File: src/rtl/gb_fb_pkg.sv
// Shared constants and types for the framebuffer write scheduler.
//   FB_WIDTH/FB_HEIGHT : framebuffer geometry (160x144)
//   FB_SIZE            : number of entries; valid addresses are 0..FB_SIZE-1
//   FB_ADDR_W          : framebuffer address width
//   fb_clr_state_t     : clear engine states
package gb_fb_pkg;

  localparam int unsigned FB_WIDTH  = 160;
  localparam int unsigned FB_HEIGHT = 144;
  localparam int unsigned FB_SIZE   = FB_WIDTH * FB_HEIGHT;
  localparam int unsigned FB_ADDR_W = 15;

  typedef logic [1:0]           fb_color_t;
  typedef logic [FB_ADDR_W-1:0] fb_addr_t;

  typedef enum logic [1:0] {
    IDLE  = 2'd0,
    ARMED = 2'd1,
    CLEAR = 2'd2
  } fb_clr_state_t;

  localparam fb_addr_t FB_LAST = fb_addr_t'(FB_SIZE - 1);

endpackage

File: src/rtl/fb_write_sched_if.sv
// Bundle of request/response signals around the framebuffer write scheduler.
//   ppu_*  : PPU pixel stream and vsync
//   clr_*  : clear request (start/sync/color) and status (busy/done)
//   fb_*   : framebuffer RAM write port A
// slave  : view used by the scheduler
// master : view used by whatever drives the requests and watches the RAM port
interface fb_write_sched_if;
  import gb_fb_pkg::*;

  logic      ppu_vs;
  logic      ppu_we;
  fb_addr_t  ppu_addr;
  fb_color_t ppu_color;
  logic      clr_start;
  logic      clr_sync;
  fb_color_t clr_color;
  logic      clr_busy;
  logic      clr_done;
  logic      fb_we;
  fb_addr_t  fb_addr;
  fb_color_t fb_din;

  modport slave (
    input  ppu_vs, ppu_we, ppu_addr, ppu_color, clr_start, clr_sync, clr_color,
    output clr_busy, clr_done, fb_we, fb_addr, fb_din
  );

  modport master (
    output ppu_vs, ppu_we, ppu_addr, ppu_color, clr_start, clr_sync, clr_color,
    input  clr_busy, clr_done, fb_we, fb_addr, fb_din
  );

endinterface

File: src/rtl/fb_clear_engine.sv
// Clear engine: walks a pointer over the whole framebuffer writing one colour.
//   clk, rst  : clock, asynchronous active-low reset
//   start_i   : clear request pulse (ignored while busy)
//   sync_i    : with start_i, 1 = wait for vs_i before filling
//   color_i   : fill colour, latched on an accepted start
//   vs_i      : PPU vsync level
//   stall_i   : PPU owns the port this cycle; no clear write is issued
//   req_o     : engine wants the port this cycle
//   addr_o    : address of the pending clear write
//   color_o   : latched fill colour
//   busy_o    : accepted start until the final write is issued
//   done_o    : one-cycle pulse coincident with the final write on the RAM port
module fb_clear_engine
  import gb_fb_pkg::*;
(
  input  logic      clk,
  input  logic      rst,
  input  logic      start_i,
  input  logic      sync_i,
  input  fb_color_t color_i,
  input  logic      vs_i,
  input  logic      stall_i,
  output logic      req_o,
  output fb_addr_t  addr_o,
  output fb_color_t color_o,
  output logic      busy_o,
  output logic      done_o
);

  localparam logic [1:0] StIdle  = IDLE;
  localparam logic [1:0] StArmed = ARMED;
  localparam logic [1:0] StClear = CLEAR;

  logic [1:0] state_q, state_d;
  fb_addr_t   ptr_q, ptr_d;
  fb_color_t  col_q, col_d;
  logic       busy_q, busy_d;
  logic       done_q, done_d;

  always_comb begin
    state_d = state_q;
    ptr_d   = ptr_q;
    col_d   = col_q;
    busy_d  = busy_q;
    done_d  = 1'b0;
    unique case (state_q)
      StIdle: begin
        // busy_q is always low here, so any start is accepted.
        if (start_i) begin
          col_d   = color_i;
          busy_d  = 1'b1;
          ptr_d   = '0;
          state_d = sync_i ? StArmed : StClear;
        end
      end
      StArmed: begin
        if (vs_i) begin
          ptr_d   = '0;
          state_d = StClear;
        end
      end
      StClear: begin
        if (!stall_i) begin
          if (ptr_q == FB_LAST) begin
            state_d = StIdle;
            busy_d  = 1'b0;
            done_d  = 1'b1;
          end else begin
            ptr_d = ptr_q + 1'b1;
          end
        end
      end
      default: state_d = StIdle;
    endcase
  end

  always_ff @(posedge clk or negedge rst) begin
    if (!rst) begin
      state_q <= StIdle;
      ptr_q   <= '0;
      col_q   <= '0;
      busy_q  <= 1'b0;
      done_q  <= 1'b0;
    end else begin
      state_q <= state_d;
      ptr_q   <= ptr_d;
      col_q   <= col_d;
      busy_q  <= busy_d;
      done_q  <= done_d;
    end
  end

  assign req_o   = (state_q == StClear);
  assign addr_o  = ptr_q;
  assign color_o = col_q;
  assign busy_o  = busy_q;
  assign done_o  = done_q;

endmodule

File: src/rtl/fb_write_sched.sv
// Framebuffer write-port scheduler (port A, tclk domain).
// The PPU pixel stream always wins the port; the clear engine fills the
// remaining cycles. All RAM-side outputs are registered (latency 1).
//   clk, rst : clock, asynchronous active-low reset
//   bus      : slave view of fb_write_sched_if (PPU in, clear ctl/status, RAM port out)
module fb_write_sched
  import gb_fb_pkg::*;
(
  input  logic             clk,
  input  logic             rst,
  fb_write_sched_if.slave  bus
);

  logic      clr_req;
  fb_addr_t  clr_addr;
  fb_color_t clr_col;

  logic      we_q, we_d;
  fb_addr_t  addr_q, addr_d;
  fb_color_t din_q, din_d;

  // Any PPU strobe stalls the clear, even one that is dropped for being out of range.
  fb_clear_engine u_clear (
    .clk     (clk),
    .rst     (rst),
    .start_i (bus.clr_start),
    .sync_i  (bus.clr_sync),
    .color_i (bus.clr_color),
    .vs_i    (bus.ppu_vs),
    .stall_i (bus.ppu_we),
    .req_o   (clr_req),
    .addr_o  (clr_addr),
    .color_o (clr_col),
    .busy_o  (bus.clr_busy),
    .done_o  (bus.clr_done)
  );

  always_comb begin
    we_d   = 1'b0;
    addr_d = addr_q;
    din_d  = din_q;
    if (bus.ppu_we) begin
      if (bus.ppu_addr <= FB_LAST) begin
        we_d   = 1'b1;
        addr_d = bus.ppu_addr;
        din_d  = bus.ppu_color;
      end
    end else if (clr_req) begin
      we_d   = 1'b1;
      addr_d = clr_addr;
      din_d  = clr_col;
    end
  end

  always_ff @(posedge clk or negedge rst) begin
    if (!rst) begin
      we_q   <= 1'b0;
      addr_q <= '0;
      din_q  <= '0;
    end else begin
      we_q   <= we_d;
      addr_q <= addr_d;
      din_q  <= din_d;
    end
  end

  assign bus.fb_we   = we_q;
  assign bus.fb_addr = addr_q;
  assign bus.fb_din  = din_q;

endmodule

File: src/flat_wrapper.sv
// flat-port wrapper written by rule: the top's interface ports become plain ports
module fb_write_sched_flat import gb_fb_pkg::*;
  (clk, rst, bus_ppu_vs, bus_ppu_we, bus_ppu_addr, bus_ppu_color, bus_clr_start, bus_clr_sync, bus_clr_color, bus_clr_busy, bus_clr_done, bus_fb_we, bus_fb_addr, bus_fb_din);
  fb_write_sched_if bus_i ();
  input  logic clk;
  input  logic rst;
  input wire logic [$bits(bus_i.ppu_vs)-1:0] bus_ppu_vs;
  input wire logic [$bits(bus_i.ppu_we)-1:0] bus_ppu_we;
  input wire logic [$bits(bus_i.ppu_addr)-1:0] bus_ppu_addr;
  input wire logic [$bits(bus_i.ppu_color)-1:0] bus_ppu_color;
  input wire logic [$bits(bus_i.clr_start)-1:0] bus_clr_start;
  input wire logic [$bits(bus_i.clr_sync)-1:0] bus_clr_sync;
  input wire logic [$bits(bus_i.clr_color)-1:0] bus_clr_color;
  output wire logic [$bits(bus_i.clr_busy)-1:0] bus_clr_busy;
  output wire logic [$bits(bus_i.clr_done)-1:0] bus_clr_done;
  output wire logic [$bits(bus_i.fb_we)-1:0] bus_fb_we;
  output wire logic [$bits(bus_i.fb_addr)-1:0] bus_fb_addr;
  output wire logic [$bits(bus_i.fb_din)-1:0] bus_fb_din;
  assign bus_i.ppu_vs = bus_ppu_vs;
  assign bus_i.ppu_we = bus_ppu_we;
  assign bus_i.ppu_addr = bus_ppu_addr;
  assign bus_i.ppu_color = bus_ppu_color;
  assign bus_i.clr_start = bus_clr_start;
  assign bus_i.clr_sync = bus_clr_sync;
  assign bus_i.clr_color = bus_clr_color;
  assign bus_clr_busy = bus_i.clr_busy;
  assign bus_clr_done = bus_i.clr_done;
  assign bus_fb_we = bus_i.fb_we;
  assign bus_fb_addr = bus_i.fb_addr;
  assign bus_fb_din = bus_i.fb_din;
  fb_write_sched u_core (.clk(clk), .rst(rst), .bus(bus_i));
endmodule
File: config.mk
export PLATFORM = asap7
export DESIGN_NAME = fb_write_sched_flat
export DESIGN_NICKNAME = d
export VERILOG_FILES = /design/src/rtl/gb_fb_pkg.sv /design/src/rtl/fb_write_sched_if.sv /design/src/rtl/fb_clear_engine.sv /design/src/rtl/fb_write_sched.sv /design/src/flat_wrapper.sv
export SDC_FILE = /design/constraint.sdc
export NUM_CORES = 1
export LEC_CHECK = 0
export BUFFER_PORTS_ARGS = -buffer_cell BUFx4_ASAP7_75t_R
export CAP_MARGIN = 20
export CORE_ASPECT_RATIO = 0.75
export CORE_UTILIZATION = 45
export CORNER = BC
export DETAILED_ROUTE_END_ITERATION = 6
export PLACE_DENSITY = 0.78
export REMOVE_ABC_BUFFERS = 1
export SYNTH_ARGS = -nofsm -noshare
export SYNTH_HDL_FRONTEND = slang
export SYNTH_HIERARCHICAL = 1
export SYNTH_MINIMUM_KEEP_SIZE = 0
export SYNTH_SLANG_ARGS = --single-unit
File: constraint.sdc
# times in ps, capacitances in fF
create_clock -name clk -period 315 [get_ports clk]
set_clock_uncertainty 15 [all_clocks]
set_input_delay 0 -clock clk [delete_from_list [all_inputs] [get_ports clk]]
set_output_delay 0 -clock clk [all_outputs]
set_load 3 [all_outputs]
# == After elaboration in Yosys (flattened, before gate mapping) ==
# Index checks and enable logic that the tools add are counted.
# totals
elab_cells,55
ff_bits,39
# classes
mux,27
eq_ne,9
n_reduce_logical,9
order_cmp,1
n_addsub,1
# op_table
cell,count
$mux W15,7
$pmux W15 S3,1
$mux W2,8
$add A15 B1 Y15 const B,1
$eq A15 B15 Y1 const B,1
$le A15 B15 Y1 const B,1
$ne A2 B2 Y1 const B,5
$mux W1,9
$reduce_and A4 Y1,2
$pmux W2 S3,1
$reduce_and A5 Y1,1
$reduce_and A2 Y1,2
$reduce_bool A2 Y1,2
$reduce_bool A3 Y1,1
$eq A2 B1 Y1 const B,1
$eq A2 B2 Y1 const B,1
$logic_not A2 Y1,1
$ne A2 B1 Y1 const B,1
$pmux W1 S2,1

# == Depth between registers and ports, before layout ==
# Gate-level depths: netlist of run 1.
# logic_depth
ltp_word,4
ltp_mapped,8

# == Hierarchy ==
# Netlist of run 1, hierarchy kept.
# modules_own_cells
module,seq_area_each_um2,area_per_inst_um2,n_inst,cells_each
fb_clear_engine,7.961,18.094,1,139
fb_write_sched,6.823,15.819,1,118

# == Least setup slack after synthesis of run 1 ==
# No wires, ideal clock.
# synth_timing
path_type,reg-to-reg
from,reg u_core.u_clear.state_q[1]
to,"reg u_core.addr_q[10], in the netlist u_core/bus.fb_addr[10]"
setup_time_ps,14.6
slack_ps,83.7
t_required_ps,285.4
t_arrival_ps,201.7
path_buffers,2
path_stages_with_launch,9
path_cell_list,DFFASRHQNx1 > INVx1 > NAND2x1 > INVx1 > BUFx2 > NAND2x2 > BUFx2 > AND4x1 > AO21x2
# synth_via
elab_chain_cells,3
# synth_rtl
element,line_no,text
from (decl),fb_clear_engine.sv:34,"logic [1:0] state_q, state_d;"
from (signal assigned),fb_clear_engine.sv:79,state_q <= StIdle;
from (signal assigned),fb_clear_engine.sv:85,state_q <= state_d;
$eq A2 B2 Y1,fb_clear_engine.sv:93,assign req_o = (state_q == StClear);
net u_core.clr_req,fb_write_sched.sv:14,logic clr_req;
$reduce_bool A2 Y1 (no line),-,
$reduce_and A2 Y1 (no line),-,
to (signal assigned),fb_write_sched.sv:62,addr_q <= addr_d;
to (decl),fb_write_sched.sv:19,"fb_addr_t addr_q, addr_d;"
# The timed path passes the listed nets, and every way through them passes these cells.
# A chain may end at the register's enable or synchronous reset.

# == Worst setup path in the final report of run 1 ==
# layout_timing
from,"reg u_core.u_clear.ptr_q[3], in the netlist u_core/u_clear/addr_o[3]"
to,"reg u_core.u_clear.ptr_q[12], in the netlist u_core/u_clear/addr_o[12]"
# layout_via
elab_chain_cells,4
elab_cells_between_ends,7
classes_between,add/sub: 1; eq/ne: 2; mux: 3; reduce/logical: 1
# layout_rtl
element,line_no,text
from (decl),fb_clear_engine.sv:35,"fb_addr_t ptr_q, ptr_d;"
from (signal assigned),fb_clear_engine.sv:86,ptr_q <= ptr_d;
$add A15 B1 Y15,fb_clear_engine.sv:69,ptr_d = ptr_q + 1'b1;
$mux W15,fb_clear_engine.sv:64,if (ptr_q == FB_LAST) begin
$mux W15,fb_clear_engine.sv:63,if (!stall_i) begin
$pmux W15 S3,fb_clear_engine.sv:46,unique case (state_q)
# Several ways; a longest one is shown, not always the timed one. The select of a mux whose other input is x is not followed.

==> results.txt, run 1 <==
Outcome - complete, but fails checks
Failing checks - hold timing
Setup slack on the worst flop-to-flop path - 46 ps
DR pass1 iterations - 4
Synth cell types - 34
FF-to-FF Start - u_core/u_clear/addr_o[3]
Die Span Y - 9.52 µm
Final Net Count - 413
Worst EP required - 327 ps
TritonCTS Buffers - 5
Crit path largest cell delay - 58 ps
Power density over the cells - 15600 nW/µm²
Max Cap Viol - 0
Root Driver - BUFx2
GPL Wtd Cong - 0.546
Final period util - 85.4%
Via Count - 2889
Synth area leader - DFFASRHQNx1
Routed vias/inst - 6.52
Total wire length - 730 µm
Commonest non-fill, non-tap cell in the layout - BUFx2
CTS Sinks - 39
Type of the worst setup path - register to register
Worst-Margin Slew - 140 ps
Cell mode on critical path - AO32x1
Crit path arrival time - 281 ps
Max Slew Vio Count - 0
Skew-Pair Late Insertion Delay - 41 ps
Buf/Inv on CP - 1
Worst reg-to-reg path cell count - 6
Slowest CP cell - DFFASRHQNx1
I/O pin cnt - 45
RSZ-0062 raised after global routing - no
CP Capture Type - register
Hold violation count in the final report - 1
DIE AREA - 114 µm²
Clock Tree Buf Depth - 2
First-pass GRT wire length - 1200 µm
Reg clk slew, reported paths - 29 ps
Normalized max-slew margin - 56.3%
HP Class - primary input to async pin
Row cnt - 27
Post-synthesis sequential area ratio - 43.6%
Global Route Usage Sum - 8.07%
Initial Util - 46.6%
DRC - 0
Share of layout cells above drive strength 1 - 40.4%
Worst flop-to-flop path endpoint - u_core/u_clear/addr_o[12]
H-tree depth - 2
Setup Viol. Count Final - 0
Vias in the first global route - 2698
Crit-path leading delay family - compound AO/OA/AOI/OAI gates
Synth Instances - 257
Fraction of registers with async set/reset - 100%
Cell Count, Final, Fillers Out - 443
Port buffer count - 44
Top post-synthesis cells by area - DFFASRHQNx1 44%, AO21x1 9.5%, INVx1 5.8%
CTS tree - done
F_max - 3.72 GHz
DR WL/cell - 1.65 µm
Gr ovfl total - 0
Area growth, synth to finish - 33.1%
Synthesized area per cell - 0.132 µm²
P_leak - 22.5 nW
Min cycle time layout - 269 ps
Post-Synthesis Cell Area - 33.9 µm²
Final Hold Slack - -0.109 ps
Post-DP HPWL - 493 µm
Largest net degree at the start of global routing - 40
Critical-path cell list - OR5x1 -> NOR3x1 -> AO32x1 -> BUFx6f -> NOR2x1 -> AO32x1
Fin Setup TNS - 0 ps
Commonest cells after routing, fill and taps aside - 61 x BUFx2, 45 x INVx1, 44 x BUFx4, 39 x DFFASRHQNx1, 39 x TIEHIx1
Ant. Diodes - 0
Dpl cells - 379
Yosys top cell area share - 43.6%
Core footprint - 72.8 µm²
Final-layout fill cell count - 396
Nature of the critical path startpoint - register
VDD IR max - 4.27 mV
DR iter-0 viols - 145
Flop and latch count out of synthesis - 39
CTS-repair resized insts - 0
Antenna Nets Post-Route - 0
PnR Total Power - 703 µW
Ys flop type - DFFASRHQNx1
Ys Warns - 34
Crit Path Max Fanout - 11
Die width - 12.0 µm
## synthesized netlist by cell type (6+ instances only)
master	instances
AOI21x1	6
OR3x1	10
BUFx2	9
AO21x2	9
INVx1	45
AO21x1	37
AND4x1	16
AND2x2	19
DFFASRHQNx1	39
## metal layers
layer	vias to the layer above	track usage (%)	wire length, µm
M7	-	0	0
M6	0	0	0
M5	0	2.44	28
M4	31	2.13	85
M3	207	15.4	339
M2	1556	19.5	277
M1	1095	-	-
## registers in the layout, indices dropped and copies added (netlist names)
register / flops
u_core/u_clear/addr_o: 15
u_core/bus.fb_addr: 15
u_core/bus.fb_din: 2
u_core/u_clear/color_o: 2
u_core/bus.fb_we: 1
u_core/u_clear/busy_o: 1
u_core/u_clear/done_o: 1
u_core/u_clear/state_q: 2
## cells by family after synthesis
family | after synthesis | share of synthesized area, %
AO/OA/AOI/OAI | 73 | 21.6
buffers and inverters | 62 | 10.9
flip-flops | 39 | 43.6
other | 2 | 0.258
AND/OR/NAND/NOR | 81 | 23.6
## worst max path at each step
stage	startpoint	endpoint	cells after the start
after floorplan	u_core/u_clear/state_q[1]	u_core/u_clear/addr_o[11]	6
after global placement	u_core/u_clear/addr_o[3]	u_core/u_clear/addr_o[7]	6
after detailed placement	u_core/u_clear/addr_o[3]	u_core/u_clear/addr_o[7]	6
after CTS	u_core/u_clear/addr_o[3]	u_core/u_clear/addr_o[12]	6
after global routing	u_core/u_clear/addr_o[3]	u_core/u_clear/addr_o[12]	6
final	u_core/u_clear/addr_o[3]	u_core/u_clear/addr_o[12]	6
## through the flow
step	setup WS [ps]	cell area (µm²)	util, %
CTS	50.8	45.1	62.0
global route	41.9	45.1	62.0
global placement	60.2	40.3	55.3
floorplan	17.9	33.9	-
detailed placement	56.8	40.3	55.3
finish	45.9	45.1	62.0
## layout make-up
class,instances,area [µm²],share of cell area (%)
Inverter,46,2.06,4.56
Clock inverter,2,0.175,0.388
Clock buffer,6,0.598,1.32
Multi-Input combinational cell,154,15.3,34.0
Tie cell,39,1.71,3.78
Tap cell,54,1.57,3.49
Timing Repair Buffer,103,8.89,19.7
Sequential cell,39,14.8,32.8
## report_power, final
group / switching, mW / internal, mW / leakage, nW / total [mW]
logic: 0.182 / 0.176 / 17.7 / 0.358
clock network: 0.0695 / 0.0478 / 0.576 / 0.117
registers: 0.0304 / 0.197 / 4.19 / 0.228
total: 0.281 / 0.421 / 22.5 / 0.703
## tightest hold or removal path, stage by stage
cell   delay [ps]
BUFx2          10
BUFx2          12
BUFx4          16
BUFx2          50
## repair_timing
item | CTS | global route
setup buffers | 0 | 0
hold endpoints to repair | 63 | 0
hold buffers | 56 | 0
No activity file was read; power rests on OpenSTA's default activity.
==> inputs of run 2 (changes only) <==
Settings changed: PLACE_DENSITY 0.78 to 0.71.
Clock period 315 ps to 300 ps, I/O delays scaled along.
==> results.txt, run 2 (synthesis gave the netlist of run 1 again) <==
Post-DP HPWL - 487 µm (-1.3%)
Vias in the first global route - 2682 (-0.59%)
Place WS - 35.6 ps (-21.2 ps)
RSZ-0062 raised after global routing - no
Nature of the critical path startpoint - register
Min cycle time layout - 272 ps (+3.29 ps)
Global Route Usage Sum - 8.05% (-0.026 points)
Initial Util - 46.6% (unchanged)
Crit Path Max Fanout - 19 (+8)
Share of layout cells above drive strength 1 - 40.4% (unchanged)
Power density over the cells - 16400 nW/µm² (+5.3%)
Crit path largest cell delay - 60 ps (about the same)
Row cnt - 27 (unchanged)
Final period util - 90.8% (+5.4 points)
Hold violation count in the final report - 0 (-1)
CTS tree - done
Cell mode on critical path - INVx1
Die Span Y - 9.52 µm (unchanged)
FF-to-FF Start - u_core/u_clear/state_q[1]
Area growth, synth to finish - 33.1% (about the same)
Antenna Nets Post-Route - 0 (unchanged)
DR pass1 iterations - 6 (+2)
HP Class - primary input to register
P_leak - 22.5 nW (about the same)
Largest net degree at the start of global routing - 40 (unchanged)
Clock Tree Buf Depth - 2 (unchanged)
Commonest cells after routing, fill and taps aside - 61 x BUFx2, 45 x INVx1, 44 x BUFx4, 39 x DFFASRHQNx1, 39 x TIEHIx1
Final-layout fill cell count - 422 (+6.6%)
VDD IR max - 5.11 mV (+20%)
Worst reg-to-reg path cell count - 7 (+1)
Setup Buffers After CTS - 0 (unchanged)
WHS Endpoint - u_core/u_clear/done_o
GPL Wtd Cong - 0.583 (+6.6%)
DR iter-0 viols - 125 (-14%)
Slowest CP cell - DFFASRHQNx1
Fin util - 62.0% (about the same)
Worst-Margin Slew - 130 ps (-9.77 ps)
Die width - 12.0 µm (unchanged)
Type of the worst setup path - register to register
CTS Sinks - 39 (unchanged)
H-tree depth - 2 (unchanged)
Skew-Pair Late Insertion Delay - 39 ps (about the same)
Port buffer count - 44 (unchanged)
Ant. Diodes - 0 (unchanged)
First-pass GRT wire length - 1190 µm (-0.91%)
Routed vias/inst - 6.38 (-2.2%)
F_max - 3.67 GHz (-1.2%)
Root Driver - BUFx2
Via Count - 2825 (-2.2%)
Setup Viol. Count Final - 0 (unchanged)
DIE AREA - 114 µm² (unchanged)
Critical-path cell list - INVx1 -> NAND2x1 -> INVx1 -> BUFx3 -> NAND2x2 -> NAND3x2 -> AO21x2
DR WL/cell - 1.64 µm (-0.55%)
Gr ovfl total - 0 (unchanged)
Hold depth - 5
Worst Slack Setup Final - 27.7 ps (-18.3 ps)
Max Slew Vio Count - 0 (unchanged)
Worst EP required - 312 ps (-14 ps)
DRC - 0 (unchanged)
Core footprint - 72.8 µm² (unchanged)
Fin Setup TNS - 0 ps (unchanged)
Setup slack on the worst flop-to-flop path - 28 ps (-18 ps)
Worst Hold Launch - bus_ppu_we
Worst flop-to-flop path endpoint - u_core/bus.fb_addr[9]
Normalized max-slew margin - 59.4% (+3.1 points)
Outcome - finished, final reports clean
Max Cap Viol - 0 (unchanged)
CP Capture Type - register
I/O pin cnt - 45 (unchanged)
CTS-repair resized insts - 0 (unchanged)
TritonCTS Buffers - 5 (unchanged)
Final Net Count - 413 (unchanged)
Total wire length - 726 µm (-0.55%)
Reg clk slew, reported paths - 26 ps (-3 ps)
Commonest non-fill, non-tap cell in the layout - BUFx2
Crit path arrival time - 285 ps (+4 ps)
==> run 2: worst max path at each step <==
stage | to | slack (ps) | start | cells past startpoint
2_1_floorplan | u_core/u_clear/addr_o[11] | 3 | u_core/u_clear/state_q[1] | 6
3_3_place_gp | u_core/bus.fb_addr[9] | 41 | u_core/u_clear/state_q[1] | 7
3_5_place_dp | u_core/bus.fb_addr[7] | 36 | u_core/u_clear/state_q[1] | 7
4_1_cts | u_core/bus.fb_addr[5] | 30 | u_core/u_clear/state_q[1] | 7
5_1_grt | u_core/bus.fb_addr[5] | 17 | u_core/u_clear/state_q[1] | 7
6_report | u_core/bus.fb_addr[9] | 28 | u_core/u_clear/state_q[1] | 7
==> run 2: per-layer routing <==
layer / vias to the layer above / routed length, µm / GRT usage (%) / part of all wire (%)
M1: 1096 / - / - / -
M2: 1506 / 286 / 18.7 / 39
M3: 190 / 337 / 15.9 / 46
M4: 33 / 71 / 2.19 / 9.8
M5: 0 / 30 / 2.55 / 4.1
M6: 0 / 0 / 0 / 0
M7: - / 0 / 0 / 0
==> run 2: critical path, delay by kind of cell (launching register included) <==
kind | cells | cell delay (ps)
AOI/OAI and AO/OA | 1 | 21
buffers and inverters | 3 | 63
DFF | 1 | 60
and+or+nand+nor | 3 | 95
==> run 2: timing repair <==
item	CTS	global route
hold buffers	55	1
endpoints found under the setup margin	0	0
hold endpoints to repair	63	1
==> run 2: layout make-up <==
type | instances | area (µm²) | area share, %
multi-input combinational | 154 | 15.3 | 34.0
sequential | 39 | 14.8 | 32.8
timing repair buffer | 103 | 8.84 | 19.6
inverter | 46 | 2.06 | 4.55
tie | 39 | 1.71 | 3.78
tap | 54 | 1.57 | 3.49
clock buffer | 7 | 0.773 | 1.71
clock inverter | 1 | 0.0729 | 0.161
==> run 2: where the power goes <==
group	total, mW	leakage, nW	internal, mW	switching [mW]
clock	0.129	0.647	0.0619	0.0673
sequential	0.239	4.19	0.207	0.0324
combinational	0.372	17.7	0.182	0.190
total	0.740	22.5	0.451	0.290
==> run 2: metrics by stage <==
step	total power [mW]	area (µm²)	instances	hold WS [ps]
4_1_cts	0.740	45.1	442	0.391
6_report	0.740	45.1	443	3.15
3_5_place_dp	0.588	40.2	379	-0.0179
3_3_place_gp	0.584	40.2	379	-0.107
2_1_floorplan	0.484	33.9	278	-31.9
5_1_grt	0.765	45.1	443	1.97
==> inputs of run 3 (changes only) <==
Clock period 300 ps to 290 ps, I/O delays scaled along.
==> results.txt, run 3 (synthesis gave the netlist of run 1 again) <==
F_max - 3.89 GHz (+5.8%)
Row cnt - 27 (unchanged)
Gate power share - 50.8% (+0.6 points)
TritonCTS Buffers - 5 (unchanged)
Max Slew Vio Count - 0 (unchanged)
CP Capture Type - register
Core footprint - 72.8 µm² (unchanged)
Hold violation count in the final report - 4 (+4)
Sequential power share - 32.4% (about the same)
Skew-Pair Late Insertion Delay - 41 ps (about the same)
Routed vias/inst - 6.41 (+0.52%)
Ant. Diodes - 0 (unchanged)
Final Net Count - 414 (+0.24%)
Reg clk slew, reported paths - 31 ps (+5 ps)
Die Span Y - 9.52 µm (unchanged)
Gr ovfl total - 0 (unchanged)
Critical-path cell list - OR5x1 -> NOR3x1 -> AO32x1 -> NOR2x1 -> AO32x1
DR WL/cell - 1.65 µm (+0.60%)
RSZ-0062 raised after global routing - no
Global Route Usage Sum - 8.23% (+0.18 points)
Failing checks - hold timing
Fin Setup TNS - 0 ps (unchanged)
CTS tree - done
Min cycle time layout - 257 ps (-15.0 ps)
CTS-repair resized insts - 0 (unchanged)
Share of layout cells above drive strength 1 - 40.5% (+0.15 points)
Sw Pwr - 307 µW (+5.9%)
Crit path largest cell delay - 59 ps (about the same)
Cell mode on critical path - AO32x1
Commonest cells after routing, fill and taps aside - 61 x BUFx2, 45 x INVx1, 44 x BUFx4, 39 x DFFASRHQNx1, 39 x TIEHIx1
Max Cap Viol - 0 (unchanged)
Dpl cells - 380 (+0.26%)
VDD IR max - 4.51 mV (-12%)
Slowest CP cell - DFFASRHQNx1
DR pass1 iterations - 3 (-3)
Crit path arrival time - 282 ps (-3 ps)
Port buffer count - 44 (unchanged)
Die width - 12.0 µm (unchanged)
Final Hold Slack - -1.52 ps (-4.67 ps)
Initial Util - 46.6% (unchanged)
Setup Viol. Count Final - 0 (unchanged)
Worst-Margin Slew - 132 ps (+2.05 ps)
Wire length on M4 - 86 µm (+21%)
WL M2 - 280 µm (-2.1%)
First-pass GRT wire length - 1230 µm (+3.1%)
Clock power frac - 16.8% (-0.6 points)
PnR Total Power - 764 µW (+3.3%)
Power density over the cells - 16900 nW/µm² (+3.1%)
Finished layout cell area - 45.2 µm² (+0.16%)
GPL Wtd Cong - 0.542 (-7.0%)
Routed wl M3 - 341 µm (+1.2%)
HP Class - primary input to async pin
Total wire length - 732 µm (+0.83%)
Cell Count, Final, Fillers Out - 444 (+0.23%)
DR iter-0 viols - 84 (-33%)
Commonest non-fill, non-tap cell in the layout - BUFx2
Clock Tree Buf Depth - 2 (unchanged)
Type of the worst setup path - register to register
Pint - 458 µW (+1.5%)
Nature of the critical path startpoint - register
Outcome - complete, but fails checks
I/O pin cnt - 45 (unchanged)
H-tree depth - 2 (unchanged)
Largest net degree at the start of global routing - 40 (unchanged)
Normalized max-slew margin - 58.7% (-0.64 points)
Worst EP required - 314 ps (+2 ps)
Post-DP HPWL - 519 µm (+6.7%)
DRC - 0 (unchanged)
Crit Path Max Fanout - 12 (-7)
Root Driver - BUFx2
DP Area - 40.4 µm² (+0.36%)
Area growth, synth to finish - 33.3%
P_leak - 22.6 nW (+0.45%)
Final-layout fill cell count - 400 (-5.2%)
Fin util - 62.1% (+0.10 points)
Vias in the first global route - 2661 (-0.78%)
Net Sw Frac - 40.1% (+1.0 points)
DIE AREA - 114 µm² (unchanged)
Antenna Nets Post-Route - 0 (unchanged)
Via Count - 2846 (+0.74%)
CTS Sinks - 39 (unchanged)
Final period util - 88.7% (-2.0 points)
run 3: layer usage:
layer | global-route usage (%) | vias up | part of all wire [%]
M7 | 0 | - | 0
M6 | 0 | 0 | 0
M5 | 2.29 | 0 | 3.3
M4 | 2.23 | 30 | 12
M3 | 15.6 | 192 | 47
M2 | 20.1 | 1527 | 38
M1 | - | 1097 | -
run 3: cell type report:
| cell class | instances | area, µm² | share of cell area, % |
|---|---|---|---|
| multi-input cells | 154 | 15.3 | 33.9 |
| flip-flops and latches | 39 | 14.8 | 32.7 |
| repair buffers | 104 | 8.98 | 19.9 |
| inverters | 46 | 2.06 | 4.55 |
| tie cells | 39 | 1.71 | 3.77 |
| well taps | 54 | 1.57 | 3.48 |
| clock buffers | 6 | 0.598 | 1.32 |
| clock inverters | 2 | 0.175 | 0.387 |
run 3: worst max-delay path, delay by kind of cell, from the launching register on:
family | cells | cell delay (ps)
compound gates | 2 | 79
simple gates | 3 | 101
flops | 1 | 59
run 3: what timing repair did:
| action | 4_1_cts | 5_1_grt |
|---|---|---|
| endpoints found under the hold margin | 63 | 0 |
| setup buffers | 0 | 0 |
| hold buffers | 56 | 0 |
run 3: worst paths after layout:
kind | startpoint | end | slack [ps] | cells after the start
setup / recovery | u_core/u_clear/addr_o[3] | u_core/u_clear/addr_o[7] | 33 | 5
min in group clk | bus_ppu_we | u_core/u_clear/done_o | 0.9 | 5
setup reg to reg | u_core/u_clear/addr_o[3] | u_core/u_clear/addr_o[7] | 33 | 5
hold / removal | rst | u_core/bus.fb_din[0] | -2 | 4
hold reg to reg | u_core/u_clear/addr_o[14] | u_core/u_clear/addr_o[14] | 27 | 1
max in group asynchronous | rst | u_core/u_clear/addr_o[8] | 227 | 4
run 3: stage by stage:
step | setup WS [ps] | hold slack, ps
after floorplan | -7.15 | -31.9
after global placement | 41.3 | 0.110
after detailed placement | 37.3 | -0.0116
after CTS | 35.2 | 0.811
after global routing | 24.6 | 0.0715
final | 32.6 | -1.52
run 3: power by group through the flow:
stage / combinational, mW / clock [mW] / sequential, mW
after global routing: 0.405 / 0.135 / 0.251
after floorplan: 0.253 / 0 / 0.248
after detailed placement: 0.361 / 0 / 0.253
after global placement: 0.359 / 0 / 0.252
after CTS: 0.388 / 0.128 / 0.248
final: 0.388 / 0.128 / 0.248
